==> src/rtl/mod_mul_877_seq.sv <==
// Sequential modular multiplier: dout_r = (din_a * din_b) mod P, built with
// interleaved (Blakley) shift-add-subtract, one multiplier bit per cycle.
module mod_mul_877_seq #(
  parameter int unsigned P = 877,
  parameter int unsigned W = 10
) (
  input  logic         clk,
  input  logic         rst_n,
  input  logic [W-1:0] din_a,
  input  logic [W-1:0] din_b,
  input  logic         in_valid,
  output logic         in_ready,
  output logic [W-1:0] dout_r,
  output logic         out_valid,
  input  logic         out_ready
);

  localparam int unsigned AW = W + 2;
  localparam int unsigned CW = (W > 1) ? $clog2(W) : 1;
  localparam logic [W-1:0]  P_W  = W'(P);
  localparam logic [AW-1:0] P_1  = AW'(P);
  localparam logic [AW-1:0] P_2  = AW'(2 * P);
  localparam logic [CW-1:0] CNT_TOP = CW'(W - 1);

  typedef enum logic [1:0] {
    IDLE = 2'd0,
    BUSY = 2'd1,
    DONE = 2'd2
  } state_t;

  state_t        state, state_nxt;
  logic [W-1:0]  a_r, a_nxt;
  logic [W-1:0]  b_r, b_nxt;
  logic [W-1:0]  r, r_nxt;
  logic [CW-1:0] cnt, cnt_nxt;
  logic [W-1:0]  dout_nxt;
  logic          in_ready_nxt;
  logic          out_valid_nxt;
  logic [AW-1:0] t;
  logic [AW-1:0] t_red;

  // State and datapath registers
  always_ff @(posedge clk or negedge rst_n) begin
    if (!rst_n) begin
      state     <= IDLE;
      a_r       <= '0;
      b_r       <= '0;
      r         <= '0;
      cnt       <= '0;
      dout_r    <= '0;
      in_ready  <= 1'b1;
      out_valid <= 1'b0;
    end else begin
      state     <= state_nxt;
      a_r       <= a_nxt;
      b_r       <= b_nxt;
      r         <= r_nxt;
      cnt       <= cnt_nxt;
      dout_r    <= dout_nxt;
      in_ready  <= in_ready_nxt;
      out_valid <= out_valid_nxt;
    end
  end

  // Next-state, iteration step and registered-output next values
  always_comb begin
    state_nxt     = state;
    a_nxt         = a_r;
    b_nxt         = b_r;
    r_nxt         = r;
    cnt_nxt       = cnt;
    dout_nxt      = dout_r;
    in_ready_nxt  = in_ready;
    out_valid_nxt = out_valid;

    // t < 3P always, so at most two conditional subtractions bring it below P
    t = {1'b0, r, 1'b0} + (b_r[cnt] ? {2'b00, a_r} : '0);
    if (t >= P_2) begin
      t_red = t - P_2;
    end else if (t >= P_1) begin
      t_red = t - P_1;
    end else begin
      t_red = t;
    end

    case (state)
      IDLE: begin
        if (in_valid && in_ready) begin
          a_nxt        = (din_a >= P_W) ? (din_a - P_W) : din_a;
          b_nxt        = din_b;
          r_nxt        = '0;
          cnt_nxt      = CNT_TOP;
          in_ready_nxt = 1'b0;
          state_nxt    = BUSY;
        end
      end
      BUSY: begin
        r_nxt = t_red[W-1:0];
        if (cnt == '0) begin
          dout_nxt      = t_red[W-1:0];
          out_valid_nxt = 1'b1;
          state_nxt     = DONE;
        end else begin
          cnt_nxt = cnt - CW'(1);
        end
      end
      DONE: begin
        if (out_ready) begin
          out_valid_nxt = 1'b0;
          in_ready_nxt  = 1'b1;
          state_nxt     = IDLE;
        end
      end
      default: begin
        out_valid_nxt = 1'b0;
        in_ready_nxt  = 1'b1;
        state_nxt     = IDLE;
      end
    endcase
  end

endmodule

==> config.mk <==
export PLATFORM = asap7
export DESIGN_NAME = mod_mul_877_seq
export DESIGN_NICKNAME = d
export VERILOG_FILES = /design/src/rtl/mod_mul_877_seq.sv
export SDC_FILE = /design/constraint.sdc
export NUM_CORES = 1
export LEC_CHECK = 0
export ABC_AREA = 1
export ABC_CLOCK_PERIOD_IN_PS = 660
export CORE_MARGIN = 1
export CORE_UTILIZATION = 35
export CORNER = BC
export DETAILED_ROUTE_END_ITERATION = 16
export DONT_BUFFER_PORTS = 1
export SLEW_MARGIN = 5
export SYNTH_ARGS = -nofsm -noshare
export SYNTH_HDL_FRONTEND = slang
export SYNTH_SLANG_ARGS = --single-unit
export TNS_END_PERCENT = 50
==> constraint.sdc <==
# times in ps, capacitances in fF
create_clock -name clk -period 660 [get_ports clk]
set_clock_uncertainty 15 [all_clocks]
set_input_delay 99 -clock clk [delete_from_list [all_inputs] [get_ports clk]]
set_output_delay 99 -clock clk [all_outputs]
set_load 5 [all_outputs]
==> flow_summary_export.csv, run 1 <==
group,metric,value,unit
outcome,status,"complete, no violations",
timing,hold_ws,20.5,ps
routing,ant_nets,0,
timing,final-max-slew-violation-count,0,
routing,routed_via_density,6.09,
clock_network,cts-htree-levels,2,
synth,synth_area,58.2,sq um
layout,post-route-util,0.383,
setup_path,crit_family,"simple AND/OR/NAND/NOR gates",
synth,ys_types,30,
layout,n_antenna_cell,0,
placement,dp_hpwl,841,microns
setup_path,path_buf_inv,2,
setup_path,r2r_slack,121,ps
routing,wl,1030,microns
grt,grt_pass1_wl,1720,microns
synth,yosys.area.top_type,"DFFASRHQNx1",
floorplanning,start_util,0.357,
setup_path,reg2reg_depth,19,
placement,io_buffers,0,
timing,fin_tns_setup,0,ps
clock_network,cts.repair.resized,0,
setup_path,cp_slowest_cell,"FAx1",
synth,postSynthAreaPerCell,0.127,sq um
routing,avgRoutedWirePerCell,1.72,microns
clock_network,cts_setup_buffers,0,
grt,grt_usage,0.0595,
run,maxCapViolCount,0,
floorplanning,die_h,14.9,microns
layout,multiInputGateArea,35.1,sq um
setup_path,worstReg2RegEnd,"dout_r[1]$_DFFE_PN0P_",
clock_network,cts_root_buffer,"BUFx4",
clock_network,ctsHoldBuffers,0,
synth,synth_most_common_cell,"INVx1",
setup_path,cp_cell_sequence,"BUFx3, NOR2x2, NOR2x1, NAND2x1, AOI21x1, OAI21x1, NAND3x1, FAx1, INVx1, AND2x2, NOR2x2, NAND2x1, NAND2x2, NAND2x1, OAI21x1, AOI21x1, NOR2x1, AOI21x1, AOI21x1",
routing,first_pass_iters,2,
setup_path,crit_required,682,ps
setup_path,crit_type,"register to register",
setup_path,crit_arrival,560,ps
routing,dr_total_vias,3626,
floorplanning,dieArea,222,sq um
hold_path,min_path_type,"input pin to async pin",
clock_network,clk_path_buf_depth,2,
synth,synth_ff_type,"DFFASRHQNx1",
clock_network,clk_latency,44,ps
timing,finalSetupViolations,0,
layout,fin_nets,526,
grt,grt-ovfl-total,0,
setup_path,crit_fanout,11,
routing,drc_errors,0,
synth,synthTopCellsByArea,"DFFASRHQNx1 31%, NOR2x1 10%, OAI21x1 9.0%, NAND2x1 8.6%, AOI21x1 7.0%",
timing,max_slew_margin,0.423,
synth,synth_common_cells,"69 x INVx1, 68 x NOR2x1, 57 x NAND2x1, 48 x DFFASRHQNx1, 45 x OAI21x1",
synth,synth_top_area_frac,0.312,
timing,fmax,1860,MHz
timing,hold_viol_final,0,
setup_path,cp-end-kind,"register",
setup_path,start_kind,"register",
layout,area_growth,7.26,%
clock_network,clock-sinks,48,
timing,rsz0062_at_grt,"false",
floorplanning,core_area,163,sq um
grt,grt_max_degree,49,
routing,drt_iter0_markers,56,
clock_network,cts_tree,"done",
clock_network,cts.reportedPaths.clkPinSlew,21,ps
timing,worstMarginPinSlew,185,ps
routing,m2Wirelength,472,microns
layout,layout-drive-gt1-share,0.156,
floorplanning,die_w,14.9,microns
placement,routabilityCongestion,0.562,
synth,syn-instance-count,457,
synth,postSynth.asyncResetShare,1.00,
synth,ys_warn_count,1,
synth,ys_seq_area_frac,0.312,
layout,regArea,18.2,sq um
floorplanning,boundaryPins,36,
setup_path,reg2reg_from,"cnt[0]$_DFFE_PN0P_",
clock_network,numCtsBuffers,5,
synth,ys_ff_latch,48,
floorplanning,row_count,47,
setup_path,critPathMaxStageDelay,78,ps
routing,route.m3.wl,460,microns
layout,nFillCells,832,
routing,dr_wl_m4,78,microns
timing,timing.final.crit_share,0.816,
setup_path,cpMostUsedCell,"AOI21x1",
timing,fin_crit,539,ps
grt,grt_pass1_vias,3440,
-- stage by stage --
| step | worst slack [ps] | cell area [sq um] | std cells |
|---|---|---|---|
| after floorplan | 243 | 60.3 | 504 |
| after global routing | 95.4 | 62.5 | 595 |
| after global placement | 135 | 61.7 | 588 |
| after CTS | 122 | 62.5 | 595 |
| after detailed placement | 127 | 61.7 | 588 |
| final | 121 | 62.5 | 595 |
-- metal layers --
layer | GRT usage | share of wire | vias to the layer above
M1 | - | - | 1469
M4 | 0.0203 | 0.076 | 13
M7 | 0 | 0 | -
M3 | 0.107 | 0.45 | 129
M2 | 0.154 | 0.46 | 2015
M6 | 0 | 0 | 0
M5 | 0.00972 | 0.013 | 0
-- worst reg2reg max path, stage by stage (launching register included) --
cell and delay, ps:
DFFASRHQNx1 59, BUFx3 31, NOR2x2 11, NOR2x1 9
NAND2x1 14, AOI21x1 9, OAI21x1 62, NAND3x1 34
FAx1 79, INVx1 19, AND2x2 22, NOR2x2 12
NAND2x1 19, NAND2x2 14, NAND2x1 15, OAI21x1 12
AOI21x1 45, NOR2x1 23, AOI21x1 18, AOI21x1 10
-- worst max-delay path by stage --
stage / startpoint / to / slack (ps) / cells past startpoint
2_1_floorplan: cnt[0]$_DFFE_PN0P_ / r[8]$_DFFE_PN0P_ / 243 / 18
5_1_grt: cnt[0]$_DFFE_PN0P_ / dout_r[1]$_DFFE_PN0P_ / 95 / 19
3_3_place_gp: cnt[0]$_DFFE_PN0P_ / r[1]$_DFFE_PN0P_ / 135 / 19
3_5_place_dp: cnt[0]$_DFFE_PN0P_ / r[1]$_DFFE_PN0P_ / 127 / 19
4_1_cts: cnt[0]$_DFFE_PN0P_ / dout_r[1]$_DFFE_PN0P_ / 122 / 19
6_report: cnt[0]$_DFFE_PN0P_ / dout_r[1]$_DFFE_PN0P_ / 121 / 19
-- area by class of cell --
type	instances	share of cell area
Clock buffer	6	0.0110
Clock inverter	1	0.00163
Inverter	76	0.0551
Multi-Input combinational cell	321	0.562
Sequential cell	48	0.291
Tap cell	94	0.0439
Tie cell	48	0.0336
Timing Repair Buffer	1	0.00140
-- cell usage in the layout (no fill, tap or decap), drive strengths merged, types with 7 or more instances in the layout --
cell type / netlist / routed
TIEHI: 1 / 48
NAND2: 63 / 63
AO21: 29 / 29
OAI21: 45 / 45
XOR2: 19 / 19
AOI21: 35 / 35
NAND3: 13 / 13
DFFASRHQN: 48 / 48
AND2: 12 / 12
INV: 76 / 77
AND3: 9 / 9
NOR2: 73 / 73
BUF: 11 / 7
-- kinds of logic after synthesis --
group,after synthesis,synth area share
buffers and inverters,87,0.0839
other,1,0.000751
AND/OR/NAND/NOR,172,0.297
XOR/XNOR,24,0.0663
flip-flops,48,0.312
adder cells (fa/ha/maj),1,0.00351
AO/OA/AOI/OAI,124,0.236
-- flip-flops by register name, summed over array words and instances, names as in the netlist --
name and cells:
state 2, cnt 4, in_ready 1, r 10, b_r 10, a_r 10
out_valid 1, dout_r 10
Power of run 1 is not shown: default switching activity piles up to over one toggle a cycle in this logic, so the estimate is an artifact.
==> run 2: changes to the inputs <==
--- a/config.mk
+++ b/config.mk
@@ -6,7 +6,7 @@
 export NUM_CORES = 1
 export LEC_CHECK = 0
 export ABC_AREA = 1
-export ABC_CLOCK_PERIOD_IN_PS = 660
+export ABC_CLOCK_PERIOD_IN_PS = 530
 export CORE_MARGIN = 1
 export CORE_UTILIZATION = 35
 export CORNER = BC
==> constraint.sdc (replaced) <==
# times in ps, capacitances in fF
create_clock -name clk -period 530 [get_ports clk]
set_clock_uncertainty 15 [all_clocks]
set_input_delay 79.5 -clock clk [delete_from_list [all_inputs] [get_ports clk]]
set_output_delay 79.5 -clock clk [all_outputs]
set_load 5 [all_outputs]
==> flow_summary_export.csv, run 2 (same netlist as run 1, synthesis figures left out) <==
group,metric,value,unit
routing,dr_total_vias,3680,
run,maxCapViolCount,0,
layout,area_growth,7.64,%
grt,grt_usage,0.0592,
routing,drc_errors,0,
floorplanning,die_h,14.9,microns
routing,routed_via_density,6.14,
timing,fin_crit,489,ps
timing,max_slew_margin,0.416,
routing,dr_wl_m4,77,microns
grt,grt-ovfl-total,0,
layout,final_common_cell,"INVx1",
routing,avgRoutedWirePerCell,1.73,microns
layout,regArea,18.2,sq um
floorplanning,start_util,0.357,
routing,ant_nets,0,
clock_network,clk_latency,46,ps
grt,grt_pass1_wl,1700,microns
placement,dp_hpwl,821,microns
timing,hold_viol_final,0,
timing,finalSetupViolations,0,
routing,m2Wirelength,462,microns
floorplanning,core_area,163,sq um
hold_path,min_path_type,"input pin to async pin",
floorplanning,boundaryPins,36,
timing,fin_tns_setup,0,ps
layout,n_antenna_cell,0,
clock_network,cts_root_buffer,"BUFx4",
setup_path,start_kind,"register",
timing,rsz0062_at_grt,"false",
routing,route.m3.wl,479,microns
placement,routabilityCongestion,0.530,
setup_path,cp_slowest_cell,"FAx1",
clock_network,cts_tree,"done",
timing,fmax,2050,MHz
grt,grt_pass1_vias,3518,
layout,nFillCells,834,
clock_network,cts.repair.resized,0,
clock_network,clk_path_buf_depth,2,
floorplanning,die_w,14.9,microns
outcome,status,"complete, no violations",
clock_network,numCtsBuffers,5,
setup_path,crit_required,554,ps
timing,timing.final.crit_share,0.922,
setup_path,cp-end-kind,"register",
setup_path,critPathMaxStageDelay,74,ps
routing,first_pass_iters,4,
setup_path,crit_fanout,11,
setup_path,crit_type,"register to register",
clock_network,cts-htree-levels,2,
floorplanning,dieArea,222,sq um
routing,drt_iter0_markers,59,
clock_network,clock-sinks,48,
clock_network,cts_setup_buffers,0,
clock_network,cts.reportedPaths.clkPinSlew,23,ps
routing,wl,1040,microns
floorplanning,row_count,47,
clock_network,ctsHoldBuffers,1,
layout,fin_nets,529,
setup_path,cp_cell_sequence,"BUFx3, NOR2x2, NOR2x1, NAND2x1, AOI21x1, OAI21x1, NAND3x1, FAx1, INVx1, AND2x2, NOR2x2, NAND2x1, NAND2x2, NAND2x1, OAI21x1, AOI21x1, OAI21x1, NAND2x1, OAI21x1",
timing,final-max-slew-violation-count,0,
layout,layout-drive-gt1-share,0.162,
layout,final_cell_mix,"69 x INVx1, 68 x NOR2x1, 57 x NAND2x1",
placement,io_buffers,0,
layout,multiInputGateArea,35.1,sq um
setup_path,crit_arrival,512,ps
grt,grt_max_degree,37,
timing,worstMarginPinSlew,187,ps
[run 2: cell count changes in the layout (fill, tap and decap cells not counted)]
cell   change
BUFx8      -1
BUFx3      +1
INVx4      +1
BUFx2      +2
INVx3      +1
[run 2: worst paths after layout]
path                                         endpoint  slack, ps                from  cells after the start
worst max-delay path                 r[4]$_DFFE_PN0P_         41  cnt[0]$_DFFE_PN0P_                     19
worst min register to register     a_r[0]$_DFFE_PN0P_         26  a_r[0]$_DFFE_PN0P_                      1
max in group asynchronous       dout_r[0]$_DFFE_PN0P_        463               rst_n                      1
min in group clk                   b_r[8]$_DFFE_PN0P_         16            din_b[8]                      1
worst max register to register       r[4]$_DFFE_PN0P_         41  cnt[0]$_DFFE_PN0P_                     19
worst min-delay path               cnt[2]$_DFFE_PN0P_          7               rst_n                      0
[run 2: layer usage]
metal / track usage / share of wire
M2: 0.146 / 0.45
M4: 0.0208 / 0.074
M6: 0 / 0
M7: 0 / 0
M3: 0.110 / 0.46
M5: 0.0121 / 0.015
[run 2: final cells by class]
| type | count | area share |
|---|---|---|
| clock buffer | 5 | 0.00814 |
| clock inverter | 3 | 0.00419 |
| inverter | 76 | 0.0549 |
| multi-input combinational | 321 | 0.560 |
| sequential | 48 | 0.290 |
| tap | 94 | 0.0437 |
| tie | 48 | 0.0335 |
| timing repair buffer | 4 | 0.00512 |
[run 2: stage by stage]
stage	setup slack [ps]	instance area (sq um)	std cells	hold slack [ps]	utilization
global route	19.2	62.7	599	4.22	0.384
CTS	40.7	62.6	598	2.33	0.384
global placement	53.4	61.8	589	25.0	0.379
finish	41.5	62.7	599	6.54	0.384
detailed placement	45.6	61.8	589	25.3	0.379
floorplan	113	60.3	504	22.9	-
[run 2: critical path, delay by kind of cell, from the launching register on]
family	cells	cell delay, ps
simple gates	10	157
buf+inv	2	50
compound gates	6	123
fa+ha+maj	1	74
flops	1	57
Power of run 2 is left out for the same reason.
